$ cat config.mk
export PLATFORM = asap7
export DESIGN_NAME = multicycle_control_unit
export DESIGN_NICKNAME = d
export VERILOG_FILES = /design/src/rtl/cpu_ctrl_pkg.sv /design/src/rtl/alu_op_decoder.sv /design/src/rtl/multicycle_control_unit.sv
export SDC_FILE = /design/constraint.sdc
export NUM_CORES = 1
export LEC_CHECK = 0
export ABC_AREA = 0
export BUFFER_PORTS_ARGS = -buffer_cell BUFx2_ASAP7_75t_R
export CAP_MARGIN = 20
export CORE_AREA = 2 2 11.7 11.9
export CORNER = TC
export DETAILED_ROUTE_END_ITERATION = 8
export DIE_AREA = 0 0 13.7 13.9
export PLACE_DENSITY = 0.77
export SKIP_CTS_REPAIR_TIMING = 1
export SLEW_MARGIN = 40
export SYNTH_ARGS = -nofsm -noshare
export SYNTH_HDL_FRONTEND = slang
export SYNTH_SLANG_ARGS = --single-unit
$ cat constraint.sdc
# times in ps, capacitances in fF
create_clock -name clk -period 340 [get_ports clk]
set_input_delay 0 -clock clk [delete_from_list [all_inputs] [get_ports clk]]
set_output_delay 0 -clock clk [all_outputs]
set_load 1 [all_outputs]
$ cat src/rtl/cpu_ctrl_pkg.sv
// Shared encodings for the multicycle RV32I control unit: opcodes, ALU ops,
// FSM states and the small select/cause codes driven to the datapath.
package cpu_ctrl_pkg;

  localparam logic [6:0] OP_R      = 7'b0110011;
  localparam logic [6:0] OP_IMM    = 7'b0010011;
  localparam logic [6:0] OP_LOAD   = 7'b0000011;
  localparam logic [6:0] OP_STORE  = 7'b0100011;
  localparam logic [6:0] OP_BRANCH = 7'b1100011;
  localparam logic [6:0] OP_JAL    = 7'b1101111;
  localparam logic [6:0] OP_LUI    = 7'b0110111;

  // funct7 values that the base integer ISA allows
  localparam logic [6:0] F7_BASE = 7'h00;
  localparam logic [6:0] F7_ALT  = 7'h20;

  typedef enum logic [3:0] {
    ALU_ADD  = 4'd0,
    ALU_SUB  = 4'd1,
    ALU_OR   = 4'd2,
    ALU_SLT  = 4'd3,
    ALU_AND  = 4'd4,
    ALU_XOR  = 4'd5,
    ALU_SLL  = 4'd6,
    ALU_SRL  = 4'd7,
    ALU_SRA  = 4'd8,
    ALU_SLTU = 4'd9
  } alu_op_e;

  typedef logic [2:0] state_t;
  localparam state_t ST_IDLE   = 3'd0;
  localparam state_t ST_FETCH  = 3'd1;
  localparam state_t ST_DECODE = 3'd2;
  localparam state_t ST_EXEC   = 3'd3;
  localparam state_t ST_MEM    = 3'd4;
  localparam state_t ST_WB     = 3'd5;
  localparam state_t ST_TRAP   = 3'd6;

  localparam logic [1:0] WB_ALU = 2'd0;
  localparam logic [1:0] WB_MEM = 2'd1;
  localparam logic [1:0] WB_PC4 = 2'd2;
  localparam logic [1:0] WB_IMM = 2'd3;

  localparam logic [1:0] PC_PLUS4  = 2'd0;
  localparam logic [1:0] PC_BRANCH = 2'd1;
  localparam logic [1:0] PC_JAL    = 2'd2;

  localparam logic [1:0] CAUSE_NONE    = 2'd0;
  localparam logic [1:0] CAUSE_ILLEGAL = 2'd1;
  localparam logic [1:0] CAUSE_IMEM    = 2'd2;
  localparam logic [1:0] CAUSE_DMEM    = 2'd3;

  // Common funct3 -> ALU op mapping for R-type and I-type ALU instructions;
  // alt selects SUB/SRA (funct7 bit 5)
  function automatic alu_op_e alu_from_funct3(input logic [2:0] funct3, input logic alt);
    alu_op_e op;
    case (funct3)
      3'd0:    op = alt ? ALU_SUB : ALU_ADD;
      3'd1:    op = ALU_SLL;
      3'd2:    op = ALU_SLT;
      3'd3:    op = ALU_SLTU;
      3'd4:    op = ALU_XOR;
      3'd5:    op = alt ? ALU_SRA : ALU_SRL;
      3'd6:    op = ALU_OR;
      default: op = ALU_AND;
    endcase
    return op;
  endfunction

endpackage

$ cat src/rtl/alu_op_decoder.sv
// Combinational instruction classifier: picks the ALU operation and operand-B
// source for an IR, and flags encodings outside the supported RV32I subset.
module alu_op_decoder
  import cpu_ctrl_pkg::*;
(
  input  logic [6:0] opcode,
  input  logic [2:0] funct3,
  input  logic [6:0] funct7,
  output logic [3:0] alu_op,
  output logic       alu_src_b,
  output logic       illegal
);

  // Decode opcode/funct fields into ALU control and the illegal flag
  always_comb begin
    alu_op    = ALU_ADD;
    alu_src_b = 1'b0;
    illegal   = 1'b0;
    case (opcode)
      OP_R: begin
        alu_op  = alu_from_funct3(funct3, funct7 == F7_ALT);
        illegal = !((funct7 == F7_BASE) ||
                    ((funct7 == F7_ALT) && ((funct3 == 3'd0) || (funct3 == 3'd5))));
      end
      OP_IMM: begin
        alu_src_b = 1'b1;
        alu_op    = alu_from_funct3(funct3, (funct3 == 3'd5) && (funct7 == F7_ALT));
        if (funct3 == 3'd1)
          illegal = (funct7 != F7_BASE);
        else if (funct3 == 3'd5)
          illegal = (funct7 != F7_BASE) && (funct7 != F7_ALT);
      end
      OP_LOAD: begin
        alu_src_b = 1'b1;
        illegal   = (funct3 == 3'd3) || (funct3 == 3'd6) || (funct3 == 3'd7);
      end
      OP_STORE: begin
        alu_src_b = 1'b1;
        illegal   = (funct3 > 3'd2);
      end
      OP_BRANCH: begin
        case (funct3)
          3'd0, 3'd1: alu_op = ALU_SUB;
          3'd4, 3'd5: alu_op = ALU_SLT;
          3'd6, 3'd7: alu_op = ALU_SLTU;
          default:    illegal = 1'b1;
        endcase
      end
      OP_JAL: begin
        alu_op = ALU_ADD;
      end
      OP_LUI: begin
        alu_src_b = 1'b1;
      end
      default: illegal = 1'b1;
    endcase
  end

endmodule

$ cat src/rtl/multicycle_control_unit.sv
// Multicycle RV32I control FSM: sequences FETCH/DECODE/EXEC/MEM/WB over a
// shared memory port, with a memory watchdog, trap state and retire counter.
module multicycle_control_unit
  import cpu_ctrl_pkg::*;
#(
  parameter int ALU_OP_W    = 4,
  parameter int MEM_TIMEOUT = 15,
  parameter int RET_CNT_W   = 32
) (
  input  logic                 clk,
  input  logic                 rst_n,
  input  logic [6:0]           opcode,
  input  logic [2:0]           funct3,
  input  logic [6:0]           funct7,
  input  logic                 alu_zero,
  input  logic                 alu_lt,
  input  logic                 imem_ready,
  input  logic                 dmem_ready,
  input  logic                 trap_clear,
  output logic                 imem_req,
  output logic                 ir_write,
  output logic                 pc_write,
  output logic [1:0]           pc_src,
  output logic                 dmem_req,
  output logic                 mem_read,
  output logic                 mem_write,
  output logic [ALU_OP_W-1:0]  alu_op,
  output logic                 alu_src_b,
  output logic                 reg_write,
  output logic [1:0]           wb_sel,
  output logic                 trap,
  output logic [1:0]           trap_cause,
  output logic [RET_CNT_W-1:0] retired
);

  localparam logic [7:0] TIMEOUT = 8'(MEM_TIMEOUT);

  state_t               state_q, state_d;
  logic [7:0]           wait_q, wait_d;
  logic [1:0]           cause_q, cause_d;
  logic [RET_CNT_W-1:0] retired_q, retired_d;
  logic                 retire;

  logic [3:0] dec_alu_op;
  logic       dec_src_b;
  logic       dec_illegal;

  logic is_load, is_store, is_branch, is_jal, is_lui, br_taken;

  alu_op_decoder u_dec (
    .opcode    (opcode),
    .funct3    (funct3),
    .funct7    (funct7),
    .alu_op    (dec_alu_op),
    .alu_src_b (dec_src_b),
    .illegal   (dec_illegal)
  );

  assign is_load   = (opcode == OP_LOAD);
  assign is_store  = (opcode == OP_STORE);
  assign is_branch = (opcode == OP_BRANCH);
  assign is_jal    = (opcode == OP_JAL);
  assign is_lui    = (opcode == OP_LUI);
  // funct3[2] picks lt vs zero, funct3[0] inverts (bne/bge/bgeu)
  assign br_taken  = (funct3[2] ? alu_lt : alu_zero) ^ funct3[0];

  // Next-state, watchdog and Moore-plus-decode control outputs
  always_comb begin
    state_d   = state_q;
    wait_d    = wait_q;
    cause_d   = cause_q;
    retire    = 1'b0;
    imem_req  = 1'b0;
    ir_write  = 1'b0;
    pc_write  = 1'b0;
    pc_src    = PC_PLUS4;
    dmem_req  = 1'b0;
    mem_read  = 1'b0;
    mem_write = 1'b0;
    alu_op    = '0;
    alu_src_b = 1'b0;
    reg_write = 1'b0;
    wb_sel    = WB_ALU;
    trap      = 1'b0;
    case (state_q)
      ST_IDLE: begin
        state_d = ST_FETCH;
        wait_d  = '0;
      end
      ST_FETCH: begin
        imem_req = 1'b1;
        if (imem_ready) begin
          ir_write = 1'b1;
          state_d  = ST_DECODE;
        end else if (wait_q == TIMEOUT) begin
          state_d = ST_TRAP;
          cause_d = CAUSE_IMEM;
        end else begin
          wait_d = wait_q + 8'd1;
        end
      end
      ST_DECODE: begin
        if (dec_illegal) begin
          state_d = ST_TRAP;
          cause_d = CAUSE_ILLEGAL;
        end else begin
          state_d = ST_EXEC;
        end
      end
      ST_EXEC: begin
        alu_op    = ALU_OP_W'(dec_alu_op);
        alu_src_b = dec_src_b;
        if (is_load || is_store) begin
          state_d = ST_MEM;
          wait_d  = '0;
        end else if (is_branch) begin
          pc_write = 1'b1;
          pc_src   = br_taken ? PC_BRANCH : PC_PLUS4;
          retire   = 1'b1;
          state_d  = ST_FETCH;
          wait_d   = '0;
        end else if (is_jal) begin
          pc_write  = 1'b1;
          pc_src    = PC_JAL;
          reg_write = 1'b1;
          wb_sel    = WB_PC4;
          retire    = 1'b1;
          state_d   = ST_FETCH;
          wait_d    = '0;
        end else begin
          state_d = ST_WB;
        end
      end
      ST_MEM: begin
        dmem_req  = 1'b1;
        mem_read  = is_load;
        mem_write = is_store;
        if (dmem_ready) begin
          if (is_load) begin
            state_d = ST_WB;
          end else begin
            pc_write = 1'b1;
            retire   = 1'b1;
            state_d  = ST_FETCH;
            wait_d   = '0;
          end
        end else if (wait_q == TIMEOUT) begin
          state_d = ST_TRAP;
          cause_d = CAUSE_DMEM;
        end else begin
          wait_d = wait_q + 8'd1;
        end
      end
      ST_WB: begin
        reg_write = 1'b1;
        wb_sel    = is_load ? WB_MEM : (is_lui ? WB_IMM : WB_ALU);
        pc_write  = 1'b1;
        retire    = 1'b1;
        state_d   = ST_FETCH;
        wait_d    = '0;
      end
      ST_TRAP: begin
        trap = 1'b1;
        if (trap_clear) begin
          state_d = ST_FETCH;
          cause_d = CAUSE_NONE;
          wait_d  = '0;
        end
      end
      default: state_d = ST_IDLE;
    endcase
    retired_d = retired_q + RET_CNT_W'(retire);
  end

  // State, wait counter, trap cause and retire counter registers
  always_ff @(posedge clk or negedge rst_n) begin
    if (!rst_n) begin
      state_q   <= ST_IDLE;
      wait_q    <= '0;
      cause_q   <= CAUSE_NONE;
      retired_q <= '0;
    end else begin
      state_q   <= state_d;
      wait_q    <= wait_d;
      cause_q   <= cause_d;
      retired_q <= retired_d;
    end
  end

  assign trap_cause = cause_q;
  assign retired    = retired_q;

endmodule

## Word-level counts from Yosys, hierarchy flattened

Index checks and enable logic that the tools add are counted.

- Bits of input ports: 24
- Register bits after elaboration: 45

- $add $sub $neg: 2
- Multiplexer cells: 68
- Order comparisons: 1
- Bitwise operators: 1
- Reductions and logical operators: 24
- Eq/ne operators: 31

Operators with widths:

| kind | number |
|---|---|
| $mux W8 | 8 |
| $pmux W4 S7 | 2 |
| $pmux W8 S5 | 1 |
| $add A32 B1 Y32 | 1 |
| $eq A7 B6 Y1 const B | 4 |
| $mux W2 | 14 |
| $mux W3 | 9 |
| $pmux W4 S3 | 2 |
| $mux W1 | 23 |
| $eq A3 B3 Y1 const B | 7 |
| $pmux W3 S6 | 1 |
| $eq A7 B7 Y1 const B | 2 |
| $eq A3 B2 Y1 const B | 4 |
| $mux W4 | 3 |
| $ne A2 B2 Y1 const B | 6 |
| $reduce_or A2 Y1 | 5 |
| $add A8 B1 Y8 const B | 1 |
| $eq A8 B4 Y1 const B | 1 |
| $pmux W2 S4 | 1 |
| $eq A7 B2 Y1 const B | 1 |
| $eq A7 B5 Y1 const B | 1 |
| $logic_not A7 Y1 | 1 |
| $ne A7 B6 Y1 const B | 1 |
| $reduce_and A7 Y1 | 1 |
| 19 further kinds | 27 |

## Longest topological paths before layout

Gate-level depths: netlist (run 1).

- Word-level depth: 8
- Depth in mapped cells: 9
- Gate-level depth less buffers: 7

## Hierarchy

A second synthesis (run 1) with hierarchy kept.

- Cell total of the unflattened synthesis: 363
- Area, all modules: 48.172 µm²

Modules (own cells, without submodules):

| module | cells each | area each (µm²) | times used |
|---|---|---|---|
| multicycle_control_unit | 309 | 42.967 | 1 |
| alu_op_decoder | 54 | 5.205 | 1 |

## Worst setup path before layout (run 1)

No wires, ideal clock.

- Path kind: register to register
- From: reg retired_q[5], in the netlist retired[5]
- To: reg retired_q[22], in the netlist retired[22]
- Clock period less this slack: 358.4 ps
- Setup slack: -18.4 ps
- Stages on the path, launching flop included: 7
- Arrival time: 333.2 ps
- Cell sequence: DFFASRHQNx1 > OR5x1 > OR3x1 > OR4x1 > OR5x1 > OR5x1 > XNOR2x1

- Word-level cells in the longest chain between the ends: 1

RTL lines:

| element | RTL line | source |
|---|---|---|
| start, declared | multicycle_control_unit.sv:41 | `logic [RET_CNT_W-1:0] retired_q, retired_d;` |
| start signal, assigned | multicycle_control_unit.sv:186 | `retired_q <= retired_d;` |
| $add A32 B1 Y32 | multicycle_control_unit.sv:172 | `retired_d = retired_q + RET_CNT_W'(retire);` |
| net retired_d[22] | multicycle_control_unit.sv:41 |  |

The timed path passes the listed nets, and every way through them passes these cells.
A chain may end at the register's enable or synchronous reset.

## Worst setup path in the final report (run 1)

- From: reg retired_q[5], in the netlist retired[5]
- To: reg retired_q[26], in the netlist retired[26]

Same word-level chain as after synthesis.

==> impl_results.md, run 1 <==
- Clock-pin slew on the worst setup and hold paths: 40 ps
- Critical path fanouts, max: 4
- Worst setup EP type: flop
- Static leakage power: 50.5 nW
- First-pass DRT Iterations: 4
- Antenna cells: 0
- Total GRT Usage: 0.0654
- XOR/XNOR Fraction of Synth Area: 0.0905
- Flip-flop and latch count after synthesis: 45
- Final period util: 0.992
- Area Growth Syn to Fin: 28.4%
- Max cap viols: 0
- Port Buffers: 74
- Commonest non-fill, non-tap cells in the layout: 89 x BUFx2, 59 x INVx1, 45 x DFFASRHQNx1, 45 x TIEHIx1, 32 x BUFx3
- Highest Signal Layer: M5
- Vias: 3917
- Skew final: 6.35 ps
- I/O pins: 75
- Commonest non-fill, non-tap cell in the layout: BUFx2
- Nets: 540
- Clock tree buffer depth: 2
- Pre-CTS setup slack: -7.30 ps
- Overall power: 0.600 mW
- Routed wire length: 1060 um
- Setup TNS: 0 ps
- Vias per cell: 6.66
- First-pass GRT wire length: 1700 um
- Status: finished, final reports clean
- Layout cell share with drive strength beyond 1: 0.386
- Final Hold Violating Endpoints: 0
- F_max: 2.97 GHz
- M2 Routed Length: 379 um
- Worst-skew pair later-pin latency: 55 ps
- CTS tree: built
- DR DRC count: 0
- Worst EP arrival: 375 ps
- Worst-Margin Slew: 73.9 ps
- Die X-Extent: 13.7 um
- Syn avg cell area: 0.129 sq um
- Yosys Warn Count: 1
- Period minus WS final: 337 ps
- Final core utilization: 0.637
- Post-synth cell types: 30
- Routed wire length on M4: 104 um
- # rows: 36
- 1st-iter DRT viols: 123
- Power Dens Cells: 10100 mW/mm^2
- Worst setup path class: flop to flop
- DR WL M3: 544 um
- Hold slack: 4.37 ps
- Post-DP HPWL: 878 um
- Worst Hold Class: input port to asynchronous set/reset pin
- Simple-Gate Fraction of Synth Area: 0.307
- Mapped Area: 46.4 sq um
- Main combinational cell family by area after synthesis: simple AND/OR/NAND/NOR gates
- Final ANT Viol Nets: 0
- # clock sinks: 45
- Max Slew Vio Count: 0
- Compound-Gate Fraction of Synth Area: 0.158
- CTS root buffer: BUFx2
- Gr ovfl total: 0
- Final setup viols: 0
- WL/cell: 1.81 um
- Routability cong.: 0.563
- Syn Inst Count: 359
- H-Tree Depth: 2
- CP Launch Type: flop
- Sequential share of the synthesized area: 0.368
- RSZ-0062 raised after global routing: true
- Core area: 93.4 sq um
- Adder-cell share of the synthesized area: 0
- VDD IR max: 3.64 mV
- Initial core utilization: 0.496
- Fin worst setup slack: 2.86 ps
- Die area: 190 sq um
- Slew Limit Headroom: 0.769
- Vias in the first global route: 3606
- Largest net degree at the start of global routing: 20
- Number of CTS-inserted buffers: 5
- Die height: 13.9 um
- Req. time, crit path: 378 ps
-- sequential cells by signal, summed over array words and instances (netlist names) --
register    flops
wait_q          8
state_q         3
trap_cause      2
retired        32
-- cells by family (layout without fill, tap and decap cells) --
| kind of cell | after synthesis | count (layout) |
|---|---|---|
| and+or+nand+nor | 149 | 149 |
| xor gates and xnor gates | 26 | 26 |
| DFF | 45 | 45 |
| buffers and inverters | 72 | 185 |
| other | 1 | 45 |
| AOI/OAI and AO/OA | 66 | 66 |
-- path summary, 6_finish.rpt --
path | slack (ps) | cells past startpoint | to | start
hold / removal | 4 | 5 | retired[21]$_DFF_PN0_ | rst_n
max in group asynchronous | 242 | 7 | state_q[2]$_DFFE_PN0P_ | rst_n
setup reg to reg | 3 | 6 | retired[26]$_DFF_PN0_ | retired[5]$_DFF_PN0_
min in group clk | 11 | 4 | trap_cause[0]$_DFFE_PN0P_ | imem_ready
hold reg to reg | 57 | 1 | wait_q[3]$_DFFE_PN0P_ | wait_q[3]$_DFFE_PN0P_
setup / recovery | 3 | 6 | retired[26]$_DFF_PN0_ | retired[5]$_DFF_PN0_
-- synth_stat cells (all sizes together) --
| master | count | area [sq um] |
|---|---|---|
| AND5 | 4 | 0.467 |
| XNOR2 | 26 | 4.20 |
| AND2 | 19 | 1.66 |
| AOI22 | 2 | 0.292 |
| OR3 | 25 | 2.19 |
| BUF | 12 | 0.875 |
| NOR3 | 2 | 0.321 |
| NAND2 | 9 | 0.787 |
| OR5 | 15 | 1.75 |
| NOR2 | 20 | 1.75 |
| OR4 | 25 | 2.55 |
| AOI21 | 5 | 0.583 |
| AO221 | 2 | 0.292 |
| OAI21 | 9 | 1.05 |
| AND4 | 8 | 0.816 |
| TIEHI | 1 | 0.0437 |
| AOI211 | 1 | 0.175 |
| AO32 | 2 | 0.233 |
| AND3 | 15 | 1.31 |
| AO33 | 1 | 0.146 |
| OA31 | 1 | 0.219 |
| DFFASRHQN | 45 | 17.1 |
| INV | 60 | 2.64 |
| OR2 | 7 | 0.612 |
| OA211 | 8 | 0.933 |
| AO22 | 4 | 0.525 |
| OA21 | 13 | 1.33 |
| AO21 | 18 | 1.57 |
-- per-layer routing --
metal,track usage,vias up
M1,-,1526
M6,0,0
M2,0.141,2090
M5,0.0181,0
M7,0,-
M4,0.0213,44
M3,0.137,257
-- through the flow --
stage / cells / cell area [sq um]
final: 588 / 59.5
after global routing: 588 / 59.5
after CTS: 576 / 58.6
after detailed placement: 569 / 58.0
after global placement: 567 / 57.6
after floorplan: 403 / 48.3
-- where the power goes --
group / internal [mW] / total, mW / switching [mW] / leakage (nW)
combinational: 0.173 / 0.345 / 0.172 / 41.9
sequential: 0.161 / 0.180 / 0.0193 / 7.92
clock: 0.0278 / 0.0741 / 0.0463 / 0.648
total: 0.362 / 0.600 / 0.238 / 50.5
-- area by class of cell --
cell class	count	area (sq um)
inverters	60	2.64
flip-flops and latches	45	17.1
fillers	528	33.9
repair buffers	118	9.40
tie cells	45	1.97
well taps	72	2.10
clock buffers	7	0.612
multi-input cells	241	25.8
-- critical path: stages (launching register included) --
cell	delay [ps]
DFFASRHQNx1	67
OR5x1	56
OR3x1	36
OR4x1	39
OR5x1	52
OR5x1	56
XNOR2x1	14
Note: power is estimated with default switching activity, not from simulation.
==> run 2: changes to the inputs <==
CORE_AREA = 2 2 11.3 11.5   (was 2 2 11.7 11.9)
DIE_AREA = 0 0 13.3 13.5   (was 0 0 13.7 13.9)
PLACE_DENSITY = 0.8   (was 0.77)
clock period = 335 ps   (was 340 ps; I/O delays follow)
==> impl_results.md, run 2 (same netlist as run 1, synthesis figures left out) <==
- Status: finished, final reports clean
- Antenna cells: 0 (unchanged)
- Vias: 3928 (+0.28%)
- Commonest non-fill, non-tap cells in the layout: 89 x BUFx2, 59 x INVx1, 45 x DFFASRHQNx1, 45 x TIEHIx1, 32 x BUFx3
- Die area: 180 sq um (-5.7%)
- Worst-skew pair later-pin latency: 56 ps (about the same)
- Vias per cell: 6.69 (+0.45%)
- Worst setup path class: flop to flop
- Worst-Margin Slew: 71.6 ps (-2.37 ps)
- Worst setup EP type: flop
- Final period util: 0.994 (+0.00194)
- Setup TNS: 0 ps (unchanged)
- # rows: 34 (-5.6%)
- Critical path's top delay family: simple AND/OR/NAND/NOR gates
- Die X-Extent: 13.3 um (-2.9%)
- Routability cong.: 0.556 (-1.1%)
- First-pass DRT Iterations: 4 (unchanged)
- Number of CTS-inserted buffers: 5 (unchanged)
- DR DRC count: 0 (unchanged)
- Flip-flop count of the largest register after layout: 32 (unchanged)
- 1st-iter DRT viols: 127 (+3.3%)
- Final ANT Viol Nets: 0 (unchanged)
- Top cell by count, worst path: OR5x1
- Core area: 84.8 sq um (-9.3%)
- Area Growth Syn to Fin: 29.0%
- CTS tree: built
- CTS root buffer: BUFx2
- Clock-pin slew on the worst setup and hold paths: 44 ps (+4 ps)
- Critical path fanouts, max: 4 (unchanged)
- Final setup viols: 0 (unchanged)
- # clock sinks: 45 (unchanged)
- WL/cell: 1.83 um (+0.92%)
- Layout cell share with drive strength beyond 1: 0.389 (+0.00355)
- Initial core utilization: 0.547 (+0.0507)
- VDD IR max: 3.53 mV (-3.1%)
- Final core utilization: 0.706 (+0.0684)
- Vias in the first global route: 3641 (+0.97%)
- Skew final: 6.24 ps (-0.116 ps)
- Max Slew Vio Count: 0 (unchanged)
- Total GRT Usage: 0.0705 (+0.00509)
- Static leakage power: 50.9 nW (+0.94%)
- Post-DP HPWL: 879 um (about the same)
- CP bufs+invs: 0 (unchanged)
- Die height: 13.5 um (-2.9%)
- Port Buffers: 74 (unchanged)
- Power Dens Cells: 10600 mW/mm^2 (+4.9%)
- Largest net degree at the start of global routing: 20 (unchanged)
- Final Hold Violating Endpoints: 0 (unchanged)
- CP max stage cell: DFFASRHQNx1
- Nets: 542 (+0.37%)
- H-Tree Depth: 2 (unchanged)
- Clock tree buffer depth: 2 (unchanged)
- Worst-path cell chain: OR5x1, OR3x1, OR4x1, OR5x1, OR5x1, XNOR2x1
- Worst EP arrival: 375 ps (about the same)
- First-pass GRT wire length: 1730 um (+1.5%)
- Fillers: 467 (-12%)
- Routed wire length: 1070 um (+0.75%)
- Req. time, crit path: 377 ps (about the same)
- Commonest non-fill, non-tap cell in the layout: BUFx2
- Critical path's largest stage delay: 69 ps (+2 ps)
- Max cap viols: 0 (unchanged)
- Worst Hold Class: input port to asynchronous set/reset pin
- I/O pins: 75 (unchanged)
- CP Launch Type: flop
- Period minus WS final: 333 ps (-4.31 ps)
- RSZ-0062 raised after global routing: true
- Gr ovfl total: 0 (unchanged)
- F_max: 3.00 GHz (+1.3%)
- Slew Limit Headroom: 0.776 (+0.00742)
[run 2: cell types whose count changed in the layout (fill, tap and decap cells not counted)]
cell     before  now
BUFx10        0    2
INVx5         0    1
BUFx12f       1    0
BUFx6f        2    3
[run 2: tightest hold or removal path: stages]
cell and delay, ps:
BUFx2 13, BUFx2 16, BUFx2 16, BUFx2 17, BUFx2 37
[run 2: area by class of cell]
class	instances	area (sq um)	share of cell area
Clock buffer	7	0.744	0.0124
Tie cell	45	1.97	0.0329
Timing Repair Buffer	120	9.56	0.160
Inverter	60	2.64	0.0441
Sequential cell	45	17.1	0.285
Clock inverter	1	0.102	0.00171
Tap cell	68	1.98	0.0331
Multi-Input combinational cell	241	25.8	0.431
[run 2: report_power, final]
group | internal (mW) | switching, mW | total [mW]
Sequential | 0.163 | 0.0194 | 0.183
Combinational | 0.181 | 0.176 | 0.357
Clock | 0.0397 | 0.0529 | 0.0926
Total | 0.384 | 0.248 | 0.632
[run 2: final timing paths]
| kind | startpoint | end | slack, ps | cells past startpoint |
|---|---|---|---|---|
| min in group clk | dmem_ready | wait_q[5]$_DFFE_PN0P_ | 8 | 4 |
| worst max-delay path | retired[5]$_DFF_PN0_ | retired[26]$_DFF_PN0_ | 2 | 6 |
| worst min-delay path | rst_n | retired[27]$_DFF_PN0_ | 2 | 5 |
| worst max register to register | retired[5]$_DFF_PN0_ | retired[26]$_DFF_PN0_ | 2 | 6 |
| max in group asynchronous | rst_n | retired[1]$_DFF_PN0_ | 294 | 6 |
| worst min register to register | wait_q[3]$_DFFE_PN0P_ | wait_q[3]$_DFFE_PN0P_ | 56 | 1 |
[run 2: layer usage]
| metal | global-route usage | vias up | routed length (um) |
|---|---|---|---|
| M1 | - | 1531 | - |
| M2 | 0.148 | 2104 | 376 |
| M3 | 0.151 | 254 | 544 |
| M4 | 0.0214 | 39 | 106 |
| M5 | 0.0211 | 0 | 44 |
| M6 | 0 | 0 | 0 |
| M7 | 0 | - | 0 |
[run 2: per-stage QoR]
| stage | setup slack [ps] | std cells | cell area, sq um | hold slack (ps) | total power [mW] |
|---|---|---|---|---|---|
| 2_1_floorplan | -18.2 | 403 | 48.3 | -21.2 | 0.436 |
| 3_3_place_gp | -5.96 | 563 | 57.5 | 27.6 | 0.529 |
| 3_5_place_dp | -10.5 | 565 | 57.9 | 10.7 | 0.535 |
| 4_1_cts | -11.6 | 573 | 58.7 | -58.6 | 0.625 |
| 5_1_grt | -4.85 | 587 | 59.8 | 2.53 | 0.656 |
| 6_report | 2.17 | 587 | 59.8 | 2.14 | 0.632 |
==> run 3: changes to the inputs <==
==> constraint.sdc (replaced) <==
# times in ps, capacitances in fF
create_clock -name clk -period 335 [get_ports clk]
set_input_delay 33.5 -clock clk [delete_from_list [all_inputs] [get_ports clk]]
set_output_delay 33.5 -clock clk [all_outputs]
set_load 1 [all_outputs]
==> impl_results.md, run 3 (same netlist as run 1, synthesis figures left out) <==
- Overall power: 0.618 mW (-2.2%)
- Switch share: 0.395 (+0.00216)
- VDD IR max: 3.38 mV (-4.3%)
- CTS tree: built
- Vias per cell: 6.78 (+1.3%)
- Static leakage power: 51.1 nW (+0.26%)
- Worst-skew pair later-pin latency: 55 ps (about the same)
- Status: finished, violations left
- Core area: 84.8 sq um (unchanged)
- Die height: 13.5 um (unchanged)
- Worst-path cell chain: OR5x1, OR3x1, OR4x1, OR5x1, OR5x1, XNOR2x1
- Post-Layout Inst Area: 59.6 sq um (-0.39%)
- Nets: 539 (-0.55%)
- RSZ-0062 raised after global routing: true
- WL/cell: 1.87 um (+2.2%)
- First-pass GRT wire length: 1750 um (+0.93%)
- CTS root buffer: BUFx2
- Routability cong.: 0.563 (+1.2%)
- Worst EP arrival: 374 ps (about the same)
- Period minus WS final: 340 ps (+7.38 ps)
- Flop2flop setup slack: -5 ps (-7 ps)
- Hold Crit Endpoint: state_q[0]$_DFFE_PN0P_
- Fin worst setup slack: -5.21 ps (-7.38 ps)
- Worst setup EP type: flop
- Req. time, crit path: 369 ps (-8 ps)
- I/O pins: 75 (unchanged)
- Commonest non-fill, non-tap cell in the layout: BUFx2
- Top cell by count, worst path: OR5x1
- H-Tree Depth: 2 (unchanged)
- Die area: 180 sq um (unchanged)
- Flip-flop count of the largest register after layout: 32 (unchanged)
- P_sw: 0.244 mW (-1.7%)
- R2r worst-path depth: 6 (unchanged)
- Post-DP HPWL: 889 um (+1.2%)
- Worst r2r src: retired[6]$_DFF_PN0_
- Slew Limit Headroom: 0.771 (-0.00585)
- Final Hold Violating Endpoints: 0 (unchanged)
- Critical path fanouts, max: 4 (unchanged)
- Total GRT Usage: 0.0715 (+0.00105)
- Routed wire length: 1090 um (+1.3%)
- WHS Path Cells: 4
- Worst-Margin Slew: 73.4 ps (+1.87 ps)
- Max cap viols: 0 (unchanged)
- Worst setup path class: flop to flop
- Port Buffers: 74 (unchanged)
- # rows: 34 (unchanged)
- Worst Hold Class: input port to flop
- Area Growth Syn to Fin: 28.5%
- Gate power share: 0.578 (+0.014)
- M2 Routed Length: 367 um (-2.4%)
- Final core utilization: 0.703 (-0.00275)
- First-pass DRT Iterations: 4 (unchanged)
- Final ANT Viol Nets: 0 (unchanged)
- Reg-to-Reg End: retired[26]$_DFF_PN0_
- # clock sinks: 45 (unchanged)
- Clock tree buffer depth: 2 (unchanged)
- Placed cell areas: 57.8 sq um (-0.20%)
- Worst Hold Launch: trap_clear
- Layout cell share with drive strength beyond 1: 0.393 (+0.00379)
- P_int: 0.374 mW (-2.6%)
- Number of CTS-inserted buffers: 5 (unchanged)
- F_max: 2.94 GHz (-2.2%)
- Initial core utilization: 0.547 (unchanged)
- Antenna cells: 0 (unchanged)
- Setup TNS: -8.75 ps (-8.75 ps)
- DR WL M3: 551 um (+1.3%)
- Clock-pin slew on the worst setup and hold paths: 38 ps (-6 ps)
- DR DRC count: 0 (unchanged)
- Max Slew Vio Count: 0 (unchanged)
- CP max stage cell: DFFASRHQNx1
- CP Launch Type: flop
- Sequential Power Share: 0.299 (+0.010)
- Critical path's largest stage delay: 69 ps (about the same)
- Failing checks: setup timing
- Final setup viols: 2 (+2)
- 1st-iter DRT viols: 127 (unchanged)
- Gr ovfl total: 0 (unchanged)
- Area of the multi-input gates: 26.0 sq um (+0.74%)
- Register Area: 17.1 sq um (unchanged)
- Pre-CTS setup slack: -11.7 ps (-1.17 ps)
- Power Dens Cells: 10400 mW/mm^2 (-1.8%)
- Vias in the first global route: 3674 (+0.91%)
- Power share of the clock group: 0.122 (-0.025)
- Fillers: 469 (+0.43%)
- Die X-Extent: 13.3 um (unchanged)
- Commonest non-fill, non-tap cells in the layout: 82 x BUFx2, 56 x INVx1, 45 x DFFASRHQNx1, 45 x TIEHIx1, 37 x BUFx3
- Routed wire length on M4: 123 um (+16%)
- Largest net degree at the start of global routing: 20 (unchanged)
- Skew final: 6.96 ps (+0.722 ps)
- Vias: 3945 (+0.43%)
- Final period util: 1.02 (+0.0220)
-- run 3: per-stage QoR --
step / hold WS [ps] / instances
2_1_floorplan: 12.3 / 403
3_5_place_dp: 45.4 / 564
6_report: 16.1 / 582
3_3_place_gp: 58.2 / 562
5_1_grt: 12.7 / 582
4_1_cts: -21.5 / 570
-- run 3: area by class of cell --
class / count / share of cell area
Multi-Input combinational cell: 241 / 0.436
Sequential cell: 45 / 0.286
Timing Repair Buffer: 117 / 0.157
Inverter: 60 / 0.0450
Tap cell: 68 / 0.0333
Tie cell: 45 / 0.0330
Clock buffer: 6 / 0.00954
-- run 3: power by group through the flow --
stage	Combinational, mW	Clock (mW)	Sequential [mW]
2_1_floorplan	0.246	0	0.190
3_3_place_gp	0.335	0	0.189
3_5_place_dp	0.339	0	0.189
4_1_cts	0.340	0.0760	0.185
5_1_grt	0.375	0.0811	0.187
6_report	0.358	0.0755	0.185
-- run 3: critical path, delay by kind of cell (launching register included) --
kind | cells | cell delay [ps]
simple gates | 5 | 236
flops | 1 | 69
xor+xnor | 1 | 15
-- run 3: worst max-delay path by stage --
| stage | slack (ps) | from | end | depth (start not counted) |
|---|---|---|---|---|
| 2_1_floorplan | -18 | retired[6]$_DFF_PN0_ | retired[22]$_DFF_PN0_ | 6 |
| 3_3_place_gp | -4 | retired[9]$_DFF_PN0_ | retired[22]$_DFF_PN0_ | 6 |
| 3_5_place_dp | -12 | retired[9]$_DFF_PN0_ | retired[22]$_DFF_PN0_ | 6 |
| 4_1_cts | -27 | state_q[0]$_DFFE_PN0P_ | reg_write | 7 |
| 5_1_grt | -10 | retired[6]$_DFF_PN0_ | retired[26]$_DFF_PN0_ | 6 |
| 6_report | -5 | retired[6]$_DFF_PN0_ | retired[26]$_DFF_PN0_ | 6 |
-- run 3: per-layer routing --
layer,GRT usage,up-vias,share of wire
M1,-,1523,-
M2,0.149,2081,0.34
M6,0,0,0
M7,0,-,0
M3,0.154,296,0.51
M4,0.0236,45,0.11
M5,0.0198,0,0.041
